**src/rtl/dac_spi_tx.sv**
```systemverilog
// dac_spi_tx: samples a 12-bit audio bus at a fixed rate and ships each sample to an MCP4921-style SPI DAC
module dac_spi_tx #(
    parameter int          CLK_DIV    = 4,
    parameter int          SAMPLE_DIV = 2268,
    parameter logic [3:0]  CONFIG     = 4'b0011
) (
    input  logic        clk_i,
    input  logic        rst_ni,
    input  logic [11:0] audio_i,
    input  logic        ena_i,
    output logic        sck_o,
    output logic        mosi_o,
    output logic        cs_n_o,
    output logic        ldac_n_o,
    output logic        busy_o,
    output logic        sample_strobe_o,
    output logic        overrun_o
);
    localparam int TW = SAMPLE_DIV > 1 ? $clog2(SAMPLE_DIV) : 1;
    localparam int HW = CLK_DIV > 1 ? $clog2(CLK_DIV) : 1;

    typedef enum logic [2:0] {IDLE, SETUP, SHIFT, HOLD, LDAC} state_t;

    state_t        state_q;
    logic [TW-1:0] timer_q, timer_d;
    logic [HW-1:0] hcnt_q, hcnt_d;
    logic [15:0]   shreg_q;
    logic [3:0]    bitcnt_q;
    logic          sck_q, mosi_q, cs_n_q, ldac_n_q, busy_q, strobe_q, ovr_q;
    logic          tick, step;

    // sample tick and SCK half-period step, plus their wrapping next values
    always_comb begin
        tick    = timer_q == TW'(SAMPLE_DIV - 1);
        step    = hcnt_q == HW'(CLK_DIV - 1);
        timer_d = tick ? '0 : timer_q + 1'b1;
        hcnt_d  = step ? '0 : hcnt_q + 1'b1;
    end

    // free-running sample timer, independent of ena and FSM state
    always_ff @(posedge clk_i or negedge rst_ni) begin
        if (!rst_ni) timer_q <= '0;
        else         timer_q <= timer_d;
    end

    // frame sequencer: every non-IDLE state advances once per SCK half-period
    always_ff @(posedge clk_i or negedge rst_ni) begin
        if (!rst_ni) begin
            state_q  <= IDLE;
            hcnt_q   <= '0;
            shreg_q  <= '0;
            bitcnt_q <= '0;
            sck_q    <= 1'b0;
            mosi_q   <= 1'b0;
            cs_n_q   <= 1'b1;
            ldac_n_q <= 1'b1;
            busy_q   <= 1'b0;
            strobe_q <= 1'b0;
            ovr_q    <= 1'b0;
        end else begin
            strobe_q <= 1'b0;
            if (tick && state_q != IDLE) ovr_q <= 1'b1;
            if (state_q == IDLE) begin
                if (tick && ena_i) begin
                    shreg_q  <= {CONFIG, audio_i};
                    mosi_q   <= CONFIG[3];
                    cs_n_q   <= 1'b0;
                    strobe_q <= 1'b1;
                    busy_q   <= 1'b1;
                    hcnt_q   <= '0;
                    state_q  <= SETUP;
                end
            end else begin
                hcnt_q <= hcnt_d;
                if (step) begin
                    case (state_q)
                        SETUP: begin
                            sck_q    <= 1'b1;
                            bitcnt_q <= '0;
                            state_q  <= SHIFT;
                        end
                        SHIFT: begin
                            if (sck_q) begin
                                sck_q   <= 1'b0;
                                shreg_q <= shreg_q << 1;
                                mosi_q  <= shreg_q[14];
                            end else if (bitcnt_q == 4'd15) begin
                                state_q <= HOLD;
                            end else begin
                                sck_q    <= 1'b1;
                                bitcnt_q <= bitcnt_q + 4'd1;
                            end
                        end
                        HOLD: begin
                            cs_n_q   <= 1'b1;
                            ldac_n_q <= 1'b0;
                            state_q  <= LDAC;
                        end
                        default: begin
                            ldac_n_q <= 1'b1;
                            mosi_q   <= 1'b0;
                            busy_q   <= 1'b0;
                            state_q  <= IDLE;
                        end
                    endcase
                end
            end
        end
    end

    assign sck_o           = sck_q;
    assign mosi_o          = mosi_q;
    assign cs_n_o          = cs_n_q;
    assign ldac_n_o        = ldac_n_q;
    assign busy_o          = busy_q;
    assign sample_strobe_o = strobe_q;
    assign overrun_o       = ovr_q;
endmodule

```
**config.mk**
```make
export PLATFORM = asap7
export DESIGN_NAME = dac_spi_tx
export DESIGN_NICKNAME = d
export VERILOG_FILES = /design/src/rtl/dac_spi_tx.sv
export SDC_FILE = /design/constraint.sdc
export NUM_CORES = 1
export LEC_CHECK = 0
export ABC_AREA = 1
export BUFFER_PORTS_ARGS = -buffer_cell BUFx4_ASAP7_75t_R
export CAP_MARGIN = 20
export CORE_ASPECT_RATIO = 0.5
export CORE_MARGIN = 0.5
export CORE_UTILIZATION = 30
export CORNER = BC
export CTS_CLUSTER_DIAMETER = 40
export DETAILED_ROUTE_END_ITERATION = 8
export SLEW_MARGIN = 15
export SYNTH_ARGS = -nofsm -noshare
export SYNTH_HDL_FRONTEND = slang
export SYNTH_SLANG_ARGS = --single-unit
```
**constraint.sdc**
```tcl
# times in ps, capacitances in fF
create_clock -name clk_i -period 397 [get_ports clk_i]
set_input_delay 79.4 -clock clk_i [delete_from_list [all_inputs] [get_ports clk_i]]
set_output_delay 79.4 -clock clk_i [all_outputs]
set_load 0.5 [all_outputs]
```
### Word level (Yosys, flattened, before mapping)

Index checks and enable logic that the tools add are counted.

| operators by class | value |
|---|---|
| $add $sub $neg | 3 |
| equal/unequal tests | 14 |
| muxes and demuxes | 36 |
| bitwise gates (word level) | 2 |
| reductions and logical operators | 20 |

Operator list:

| kind | number |
|---|---|
| $mux 15 | 5 |
| $mux 1 | 15 |
| $mux 3 | 5 |
| $add 12x1->12 const B | 1 |
| $eq 12x12->1 const B | 1 |
| $mux 12 | 1 |
| $reduce_and 3->1 | 4 |
| $reduce_and 4->1 | 3 |
| $reduce_bool 2->1 | 5 |
| $ne 3x3->1 const B | 3 |
| $pmux 3 s3 | 1 |
| $mux 4 | 2 |
| $pmux 4 s2 | 1 |
| $eq 3x2->1 const B | 2 |
| $mux 2 | 3 |
| $ne 2x1->1 const B | 3 |
| $pmux 1 s2 | 3 |
| $reduce_and 5->1 | 1 |
| $add 4x1->4 const B | 1 |
| $eq 4x4->1 const B | 1 |
| $ne 2x2->1 const B | 2 |
| $reduce_or 2->1 | 2 |
| $eq 3x1->1 const B | 1 |
| $logic_not 3->1 | 1 |
| other kinds (6) | 8 |

| storage, ports and cells | value |
|---|---|
| register bits after elaboration | 43 |
| input bits | 15 |
| output and inout port bits | 7 |

### Depth between registers and ports, before layout

Gate-level depths: netlist of the first run.

| depth | value |
|---|---|
| word-level depth | 6 |
| mapped depth | 10 |
| mapped depth without buffers | 8 |

### Least setup slack after synthesis of the first run

No wires, ideal clock.

| timing path | value |
|---|---|
| kind | reg-to-reg |
| from | reg state_q[1] |
| to | reg shreg_q[10] |
| library setup time | 15.1 ps |
| data arrival time | 182.8 ps |
| slack | 199.1 ps |
| cell stages (with the launch flop) | 9 |
| buffers on the path | 3 |
| cells stage by stage | DFFASRHQNx1 -> INVx3 -> AND3x1 -> BUFx6f -> AND3x4 -> AOI21x1 -> BUFx6f -> BUFx6f -> OAI21x1 |

| between the ends | value |
|---|---|
| cells in the longest elaborated chain, start to end | 3 |

Ends and longest elaborated chain:

| what | line | source |
|---|---|---|
| start: declaration | 24 | `state_t state_q;` |
| start signal: assignment | 49 | `state_q <= IDLE;` |
| start signal: assignment | 71 | `state_q <= SETUP;` |
| start signal: assignment | 80 | `state_q <= SHIFT;` |
| $eq 3x2->1 or $logic_not 3->1 (tied branches) | 76, 63 |  |
| $reduce_bool 2->1 (no source line) or $ne 2x1->1 (tied branches) | -- |  |
| $reduce_and 4->1 (no source line) | -- |  |
| end signal: assignment | 65 | `shreg_q <= {CONFIG, audio_i};` |
| end signal: assignment | 85 | `shreg_q <= shreg_q << 1;` |
| end: declaration | 27 | `logic [15:0] shreg_q;` |

Parallel ways exist; a longest one is shown, timed or not.
A chain may end at the register's enable or synchronous reset.

### Worst setup path after layout of the first run

| timing path | value |
|---|---|
| from | reg state_q[2] |
| to | reg shreg_q[5] |

The elaborated chain is that of the path after synthesis.

==> impl_results.md, run 1 <==
- CTS tree: built
- Buffer depth of the longest clock path: 2
- Vias in the first global route: 2202
- Largest net degree at the start of global routing: 44
- PwrDens: roughly 5800 nW/µm²
- HP Class: flop to flop
- CTS Sinks: 43
- Clk network pwr share: 0.548
- MaxCap Viol Count: 0
- Slowest cell on crit path: DFFASRHQNx1
- Max Slew Vio Count: 0
- P_leak: 22.1 nW
- Core area: 117 µm²
- IO Port Bufs: 21
- Endpoint arrival time on the critical path: 280 ps
- Crit. End Element: flop
- Status: finished, final reports clean
- Count of state elements after synthesis: 43
- Switching power: 0.0000646 W
- # Post-CTS Setup Buffers: 0
- Antenna-violating nets left: 0
- Rows: 28
- Kind of critical path: flop to flop
- Most frequent cells in the layout: INVx1, DFFASRHQNx1, TIEHIx1
- Post-synthesis sequential area ratio: 0.452
- Syn Area/Cell: 0.138 µm²
- N_diodes: 0
- Reg clk slew, reported paths: ~18 ps
- Bufs and invs on worst path: 2
- Most common cell after layout, fill and taps aside: INVx1
- DR iter-0 viols: 64
- Total wire length: approximately 530 µm
- CTS root buf: BUFx4
- Die X: ~17 µm
- 1st-pass router iterations: 2
- Yosys cell types: 27
- Startpoint Class: flop
- Max_slew headroom: 0.677
- Gate power share: 0.069
- Worst Tran Pin Value: 103 ps
- RSZ-0062 raised after global routing: no
- Cell Int Power: 0.000183 W
- CTS Buf Count: 5
- Number of setup violations in the final report: 0
- Global-route wire length before repair: around 920 µm
- CTS Hold Bufs: 0
- Core Util, Final: 0.362
- Worst-path fanout max: 28
- Post-layout min period: 252 ps
- CP top delay family: simple AND/OR/NAND/NOR gates
- Synth warnings: 1
- Die height: just under 9 µm
- WL/cell: around 1.4 µm
- Mapped cell area: 36.0 µm²
- Max incr delay on CP: 54 ps
- Post_cts resized: 0
- Worst skew pair latency: about 43 ps
- Initial Utilization: 0.309
- Sw frac: 0.261
- H-tree levels: 2
- Mapped Cells: about 260
- NumNets Final: 343
- Vias: 2221
- Final Wtd Congestion: 0.548
- GRT overflow: 0
- IO Count: 22
- Fin. Hold Viols: 0
- Critical path cell sequence: AND2x2, NAND2x2, INVx2, AOI21x1, BUFx6f, NAND2x1, OAI21x1
- CP required: 425 ps
- Worst vdd ir: 1.54 mV
- GR Util All Layers: 0.0490
- Detail Placement HPWL: around 390 µm
- Via/cell ratio: 5.77
- Flop pwr share: 0.383
- Drc violations: 0
- Fmax: 3970 MHz
- Sum Neg Setup Slack: 0 ps
- Area growth, synth to finish: 17.4%
- Share of layout cells above drive strength 1: 0.185
- Die Area: 144 µm²
- Worst Skew: 2.84 ps
- Crit share post-route: 0.634
[through the flow]
| step | area [µm²] | instances | setup WS, ps | hold slack, ps | power (W) |
|---|---|---|---|---|---|
| after detailed placement | 41.1 | 377 | 152 | 37.9 | 0.000115 |
| after CTS | 42.3 | 385 | 149 | 36.7 | 0.000250 |
| after global routing | 42.3 | 385 | 139 | 38.1 | 0.000255 |
| after floorplan | 37.9 | 304 | 199 | 35.1 | 0.000106 |
| final | 42.3 | 385 | 145 | 37.0 | 0.000247 |
| after global placement | 41.0 | 376 | 114 | 36.7 | 0.000115 |
[area by class of cell]
cell class,count,area (µm²)
Clock buffer,8,1.21
Fill cell,585,74.4
Inverter,49,2.20
Multi-Input combinational cell,163,16.7
Sequential cell,43,16.3
Tap cell,56,1.63
Tie cell,43,1.88
Timing Repair Buffer,23,2.43
[kinds of logic (layout without fill, tap and decap cells)]
family / count (synthesis) / count (layout) / share of synthesized area
buffers and inverters: 55 / 80 / 0.0845
flip-flops: 43 / 43 / 0.452
AND/OR/NAND/NOR: 101 / 101 / 0.273
AO/OA/AOI/OAI: 57 / 57 / 0.167
other: 1 / 43 / 0.00121
XOR/XNOR: 5 / 5 / 0.0222
[power groups by stage]
stage,registers [W],clock network [W],logic [W]
after floorplan,0.0000978,0,0.00000801
after global placement,0.0000978,0,0.0000170
after detailed placement,0.0000978,0,0.0000170
after CTS,0.0000948,0.000138,0.0000170
after global routing,0.0000947,0.000142,0.0000182
final,0.0000948,0.000135,0.0000170
[flip-flops by register name, summed over array words and instances (netlist names)]
name,flops
shreg_q,15
timer_q,12
bitcnt_q,4
state_q,3
hcnt_q,2
busy_o,1
cs_n_o,1
ldac_n_o,1
mosi_o,1
overrun_o,1
sample_strobe_o,1
sck_o,1
[synthesized netlist by cell type]
cell type | count | area share
INVx1 | 46 | 0.056
DFFASRHQNx1 | 43 | 0.45
NOR2x1 | 34 | 0.083
NAND2x1 | 33 | 0.080
AO21x1 | 22 | 0.053
OAI21x1 | 21 | 0.068
AND2x2 | 9 | 0.022
AND3x1 | 9 | 0.022
AOI21x1 | 6 | 0.019
NAND2x2 | 6 | 0.024
NAND3x1 | 4 | 0.018
XOR2x2 | 4 | 0.018
BUFx6f | 3 | 0.012
NOR3x1 | 3 | 0.013
OA21x2 | 3 | 0.0085
AO21x2 | 2 | 0.0057
AOI22x1 | 2 | 0.0081
BUFx2 | 2 | 0.0040
INVx2 | 2 | 0.0032
AND3x4 | 1 | 0.0057
AO22x1 | 1 | 0.0036
BUFx12f | 1 | 0.0073
INVx3 | 1 | 0.0020
OR2x2 | 1 | 0.0024
OR5x1 | 1 | 0.0032
TIEHIx1 | 1 | 0.0012
XNOR2x2 | 1 | 0.0044
[worst paths after layout]
path                       startpoint    endpoint  slack, ps  depth (start not counted)
setup / recovery           state_q[2]  shreg_q[5]        145                          7
hold / removal             timer_q[0]  timer_q[0]         37                          0
setup reg to reg           state_q[2]  shreg_q[5]        145                          7
hold reg to reg            timer_q[0]  timer_q[0]         37                          0
max in group asynchronous      rst_ni    ldac_n_o        305                          1
min in group asynchronous      rst_ni  timer_q[9]         47                          1
[routing by layer]
metal | global-route usage | wire (µm) | share of wire | vias to the layer above
M3 | 0.0967 | 262 | 0.50 | 81
M5 | 0.0161 | 17 | 0.032 | 0
M7 | 0 | 0 | 0 | -
M6 | 0 | 0 | 0 | 0
M4 | 0.0122 | 25 | 0.048 | 28
M2 | 0.114 | 219 | 0.42 | 1214
M1 | - | - | - | 898
[worst reg2reg max path, stage by stage, from the launching register on]
cell	delay [ps]
DFFASRHQNx1	54
AND2x2	27
NAND2x2	40
INVx2	37
AOI21x1	31
BUFx6f	28
NAND2x1	15
OAI21x1	7
No activity file was read; power rests on OpenSTA's default activity.
==> run 2, diff against run 1 <==
--- a/config.mk
+++ b/config.mk
@@ -5,7 +5,7 @@
 export SDC_FILE = /design/constraint.sdc
 export NUM_CORES = 1
 export LEC_CHECK = 0
-export ABC_AREA = 1
+export ABC_AREA = 0
 export BUFFER_PORTS_ARGS = -buffer_cell BUFx4_ASAP7_75t_R
 export CAP_MARGIN = 20
 export CORE_ASPECT_RATIO = 0.5
==> constraint.sdc (replaced) <==
# times in ps, capacitances in fF
create_clock -name clk_i -period 237 [get_ports clk_i]
set_input_delay 47.4 -clock clk_i [delete_from_list [all_inputs] [get_ports clk_i]]
set_output_delay 47.4 -clock clk_i [all_outputs]
set_load 0.5 [all_outputs]
==> run 2 against run 1 <==
Compared with the run above:
- flip-flop and latch count unchanged
- core utilization up 1.0 points
- combinational power increased by 92%
- sequential share of layout area grew 4.2 points
- first-iteration DRC count shrank 17%
- sequential power up 90%
- critical path depth is 1 lower
- largest power group is now sequential cells
- register-to-register slack got worse by 130 ps
- cell count shrank 14%
- synthesized cell count is 19% lower
- clock skew shrank 0.30 ps
- fmax rose by 12%
==> impl_results.md, run 2 <==
- Initial Utilization: 0.314 (+0.00498)
- Buffer depth of the longest clock path: 2 (unchanged)
- Via/cell ratio: 6.59 (+14%)
- Post-route setup slack: 11.7 ps (-134 ps)
- Die Area: 130 µm² (-10%)
- Detail Placement HPWL: 402 µm (+3.3%)
- Setup WS pre-CTS: 14.6 ps (-137 ps)
- Max Slew Vio Count: 0 (unchanged)
- Mapped Cells: 212 (-19%)
- Post-synth top area share: 0.508 (+0.0555)
- Startpoint Class: flop
- Kind of critical path: flop to flop
- Synth top area cells: DFFASRHQNx1, NOR2x1, AND3x1
- Crit share post-route: 0.951 (+0.317)
- Status: finished, final reports clean
- Switching power: 0.000104 W (+60%)
- Fin area: 38.1 µm² (-9.9%)
- Count of state elements after synthesis: 43 (unchanged)
- Final Wtd Congestion: 0.521 (-4.9%)
- Max_slew headroom: 0.737 (+0.0604)
- Yosys cell types: 34 (+26%)
- Fill cell count: 467 (-20%)
- Reg area: 16.3 µm² (unchanged)
- IO Port Bufs: 21 (unchanged)
- Most frequent cells in the layout: DFFASRHQNx1, TIEHIx1, BUFx4
- CTS root buf: BUFx4
- CTS Sinks: 43 (unchanged)
- PwrDens: 9220 nW/µm² (+58%)
- Worst Tran Pin Value: 84.2 ps (-19.3 ps)
- 1st-pass router iterations: 2 (unchanged)
- M2 Usage GRT: 0.132 (+0.0175)
- Largest net degree at the start of global routing: 44 (unchanged)
- Post_cts resized: 0 (unchanged)
- # Post-CTS Setup Buffers: 0 (unchanged)
- CTS Buf Count: 5 (unchanged)
- IO Count: 22 (unchanged)
- R2R setup slack: 12 ps (-134 ps)
- Busiest grt layer: M2
- HP Class: input pin to asynchronous set/reset pin
- Syn Area/Cell: 0.151 µm² (+10%)
- Top reg by flops: shreg_q
- Global-route wire length before repair: 913 µm (-0.76%)
- Post-synth top cells: DFFASRHQNx1, INVx1, NOR2x1
- N_diodes: 0 (unchanged)
- Antenna-violating nets left: 0 (unchanged)
- M4 Use GR: 0.0194 (+0.00723)
- MaxCap Viol Count: 0 (unchanged)
- Gate power share: 0.093 (+0.024)
- Post-layout min period: 225 ps (-26.4 ps)
- Cell Int Power: 0.000248 W (+36%)
- WL/cell: 1.68 µm (+23%)
- Worst-path fanout max: 17 (-39%)
- Die X: 15.6 µm (-5.3%)
- NumNets Final: 296 (-14%)
- P_leak: 18.8 nW (-15%)
- GR Util All Layers: 0.0556 (+0.00653)
- DR iter-0 viols: 53 (-17%)
- Cell taking the most area after synthesis: DFFASRHQNx1
- Core area: 102 µm² (-12%)
- Drc violations: 0 (unchanged)
- FF-to-FF path depth: 6 (-1)
- Crit. End Element: flop
- GR Layer Usage M3: 0.0993 (+0.00259)
- Most common cell in the netlist: DFFASRHQNx1
- Mapped cell area: 32.1 µm² (-11%)
- Reg clk slew, reported paths: 17 ps (about the same)
- Async SR Flop Fraction: 1.00 (unchanged)
- Top flop regs: shreg_q x15, timer_q x12, bitcnt_q x4
- CTS Hold Bufs: 0 (unchanged)
- Worst Skew: 2.54 ps (-0.298 ps)
- Share of layout cells above drive strength 1: 0.214 (+0.0289)
- Flop pwr share: 0.512 (+0.129)
- Worst skew pair latency: 42 ps (about the same)
- Vias in the first global route: 1983 (-9.9%)
- Sw frac: 0.295 (+0.0336)
- Die height: 8.32 µm (-5.0%)
- Rows: 26 (-7.1%)
- CP required: 266 ps (-159 ps)
- CTS tree: built
- Sum Neg Setup Slack: 0 ps (unchanged)
- Placed Area: 37.6 µm² (-8.6%)
- RSZ-0062 raised after global routing: no
- Post-synthesis sequential area ratio: 0.508 (+0.0555)
- Clk network pwr share: 0.395 (-0.153)
- Total wire length: 557 µm (+6.1%)
- Vias: 2188 (-1.5%)
- Footprint of the multi-input gates: 13.8 µm² (-17%)
- Fmax: 4440 MHz (+12%)
- GRT overflow: 0 (unchanged)
- Area growth, synth to finish: 18.8%
- Max FFs per register: 15 (unchanged)
- Worst vdd ir: 2.86 mV (+85%)
- Fin. Hold Viols: 0 (unchanged)
- Core Util, Final: 0.373 (+0.0103)
- Synth warnings: 1 (unchanged)
- Number of setup violations in the final report: 0 (unchanged)
- Main flop type after synthesis: DFFASRHQNx1
- Endpoint arrival time on the critical path: 255 ps (-25 ps)
- H-tree levels: 2 (unchanged)
[run 2: changes by cell type in the layout (fill, tap and decap cells not counted), sizes merged, moves of 6 or more]
cell   delta
NAND2    -32
OAI21    -11
OR4       +8
INV      -24
OR3      +10
AND3      +6
NOR2     -16
AO21      -9
[run 2: final cells by class]
cell class | count | area share
Tap cell | 52 | 0.0398
Sequential cell | 43 | 0.427
Timing Repair Buffer | 30 | 0.0768
Clock buffer | 6 | 0.0153
Tie cell | 43 | 0.0493
Inverter | 25 | 0.0287
Multi-Input combinational cell | 133 | 0.363
[run 2: metal layers]
| metal | part of all wire | routed length [µm] | vias up |
|---|---|---|---|
| M7 | 0 | 0 | - |
| M6 | 0 | 0 | 0 |
| M5 | 0.045 | 25 | 0 |
| M4 | 0.081 | 45 | 25 |
| M3 | 0.46 | 254 | 120 |
| M2 | 0.41 | 230 | 1219 |
| M1 | - | - | 824 |
[run 2: cell families after synthesis]
family | share of synthesized area
simple gates | 0.217
flops | 0.508
buf+inv | 0.0599
other cells | 0.00136
xor+xnor | 0.0250
compound gates | 0.189
[run 2: worst paths after layout]
kind | startpoint | endpoint
max | timer_q[3] | mosi_o
min | rst_ni | timer_q[7]
max reg2reg | timer_q[3] | mosi_o
min reg2reg | overrun_o | overrun_o
max in group asynchronous | rst_ni | cs_n_o
min in group clk_i | ena_i | sample_strobe_o
[run 2: power by group through the flow]
stage / Combinational, W / Clock [W] / Sequential [W]
floorplan: 0.0000178 / 0 / 0.000185
global placement: 0.0000323 / 0 / 0.000185
detailed placement: 0.0000328 / 0 / 0.000185
CTS: 0.0000327 / 0.000142 / 0.000180
global route: 0.0000348 / 0.000149 / 0.000180
finish: 0.0000327 / 0.000139 / 0.000180
[run 2: metrics by stage]
stage,power (W),std cells,hold slack [ps]
floorplan,0.000202,254,21.6
global placement,0.000217,326,37.3
detailed placement,0.000218,326,37.5
CTS,0.000355,332,18.7
global route,0.000364,332,16.8
finish,0.000352,332,16.6
[run 2: worst max-delay path, cell delays in order, from the launching register on]
cell and delay (ps):
DFFASRHQNx1 51, OR4x1 36, OR3x1 23, OR3x1 27, BUFx3 27, NAND2x1 25, AO22x1 21
==> run 3, diff against run 2 <==
--- a/config.mk
+++ b/config.mk
@@ -5,7 +5,7 @@
 export SDC_FILE = /design/constraint.sdc
 export NUM_CORES = 1
 export LEC_CHECK = 0
-export ABC_AREA = 0
+export ABC_AREA = 1
 export BUFFER_PORTS_ARGS = -buffer_cell BUFx4_ASAP7_75t_R
 export CAP_MARGIN = 20
 export CORE_ASPECT_RATIO = 0.5
@@ -13,6 +13,7 @@
 export CORE_UTILIZATION = 30
 export CORNER = BC
 export CTS_CLUSTER_DIAMETER = 40
+export CTS_CLUSTER_SIZE = 8
 export DETAILED_ROUTE_END_ITERATION = 8
 export SLEW_MARGIN = 15
 export SYNTH_ARGS = -nofsm -noshare
==> run 3 against run 2 <==
Compared with the run above:
- sequential share of layout area down 4.0 points
- total power is 5.1% higher
- die area up 11%
- critical path type unchanged
- critical endpoint is now shreg_q[4]
==> impl_results.md, run 3 (synthesis gave the netlist of run 1 again) <==
- Share of layout cells above drive strength 1: 0.188 (-0.0264)
- CTS Buf Count: 5 (unchanged)
- R2R setup slack: 34 ps (+22 ps)
- Via/cell ratio: 5.76 (-13%)
- Fin area: 42.1 µm² (+10%)
- Number of setup violations in the final report: 0 (unchanged)
- Worst-path fanout max: 27 (+10)
- N_diodes: 0 (unchanged)
- Sum Neg Setup Slack: 0 ps (unchanged)
- Largest net degree at the start of global routing: 44 (unchanged)
- Placed Area: 41.1 µm² (+9.5%)
- Most common cell after layout, fill and taps aside: INVx1
- Top flop regs: shreg_q x15, timer_q x12, bitcnt_q x4
- Endpoint arrival time on the critical path: 241 ps (-14 ps)
- Vias: 2225 (+1.7%)
- CTS tree: built
- GRT overflow: 0 (unchanged)
- NumNets Final: 344 (+16%)
- CP required: 274 ps (+8 ps)
- Top reg by flops: shreg_q
- DR iter-0 viols: 38 (-28%)
- HP Class: input pin to asynchronous set/reset pin
- Placed Cells: 378 (+16%)
- Crit share post-route: 0.857 (-0.0934)
- Core area: 117 µm² (+14%)
- MaxCap Viol Count: 0 (unchanged)
- Global-route wire length before repair: 902 µm (-1.2%)
- Final Non-Filler Cells: 386 (+16%)
- Final Wtd Congestion: 0.517 (-0.77%)
- Antenna-violating nets left: 0 (unchanged)
- IO Count: 22 (unchanged)
- WL/cell: 1.34 µm (-20%)
- Total wire length: 519 µm (-6.8%)
- Worst vdd ir: 2.12 mV (-26%)
- Buffer depth of the longest clock path: 2 (unchanged)
- # Post-CTS Setup Buffers: 0 (unchanged)
- Die X: 16.5 µm (+5.6%)
- CTS Hold Bufs: 0 (unchanged)
- IO Port Bufs: 21 (unchanged)
- H-tree levels: 2 (unchanged)
- Rows: 28 (+7.7%)
- Detail Placement HPWL: 383 µm (-4.8%)
- Drc violations: 0 (unchanged)
- P_leak: 21.7 nW (+15%)
- Max_slew headroom: 0.693 (-0.0436)
- Post-layout min period: 203 ps (-22.1 ps)
- Most frequent cells in the layout: INVx1, DFFASRHQNx1, TIEHIx1
- Fin. Hold Viols: 0 (unchanged)
- Area growth, synth to finish: 16.7%
- GR Util All Layers: 0.0491 (-0.00651)
- 1st-pass router iterations: 2 (unchanged)
- Vias in the first global route: 2124 (+7.1%)
- Worst Tran Pin Value: 98.1 ps (+13.9 ps)
- Fill cell count: 570 (+22%)
- Crit. End Element: flop
- Post_cts resized: 0 (unchanged)
- Die Area: 144 µm² (+11%)
- Max FFs per register: 15 (unchanged)
- Reg clk slew, reported paths: 19 ps (+2 ps)
- CTS root buf: BUFx4
- Total power: 0.000370 W (+5.1%)
- Fmax: 4920 MHz (+11%)
- RSZ-0062 raised after global routing: no
- Max Slew Vio Count: 0 (unchanged)
- Startpoint Class: flop
- Kind of critical path: flop to flop
- Initial Utilization: 0.309 (-0.00498)
- PwrDens: 8790 nW/µm² (-4.7%)
- Worst Skew: 2.38 ps (-0.165 ps)
- CTS Sinks: 43 (unchanged)
- Die height: 8.75 µm (+5.2%)
- Worst skew pair latency: 42 ps (about the same)
- Status: finished, final reports clean
-- run 3: cell count changes in the layout (fill, tap and decap cells not counted), moves of 9 or more --
cell     before  now
OR3x1         9    0
OAI21x1      10   21
INVx1        25   46
NAND2x1       6   33
NOR2x1       18   34
-- run 3: power by group --
group	switching, W	internal (W)	total (W)	leakage (nW)
clock	0.0000885	0.0000939	0.000182	0.728
combinational	0.0000170	0.0000115	0.0000285	16.5
sequential	0	0.000159	0.000159	4.47
-- run 3: final timing paths --
path / from / endpoint / depth (start not counted)
min in group clk_i: audio_i[0] / shreg_q[0] / 3
max: state_q[1] / shreg_q[4] / 7
max in group asynchronous: rst_ni / cs_n_o / 1
min reg2reg: timer_q[0] / timer_q[0] / 0
min: rst_ni / timer_q[9] / 1
max reg2reg: state_q[1] / shreg_q[4] / 7
-- run 3: layout make-up --
type	count	area (µm²)	area share
Sequential cell	43	16.3	0.388
Multi-Input combinational cell	163	16.7	0.396
Clock buffer	8	0.933	0.0222
Timing Repair Buffer	24	2.46	0.0586
Inverter	49	2.20	0.0523
Tie cell	43	1.88	0.0447
Tap cell	56	1.63	0.0388
-- run 3: metrics by stage --
stage               hold WS (ps)  setup slack (ps)   util
finish                      13.3              33.8  0.360
global placement            36.9              38.9  0.352
global route                16.8              25.7  0.360
detailed placement          37.1              37.0  0.352
floorplan                   21.6              39.1      -
CTS                         17.2              35.4  0.360
-- run 3: critical path: stages, from the launching register on --
cell,delay [ps]
DFFASRHQNx1,50
INVx3,11
AND3x1,36
AND3x4,30
AOI21x1,9
BUFx6f,28
NAND2x1,18
OAI21x1,10
-- run 3: layer usage --
layer / GRT usage / vias to the layer above / wire length (µm)
M1: - / 900 / -
M2: 0.117 / 1225 / 222
M3: 0.0926 / 70 / 249
M4: 0.0152 / 30 / 29
M5: 0.0146 / 0 / 18
M6: 0 / 0 / 0
M7: 0 / - / 0
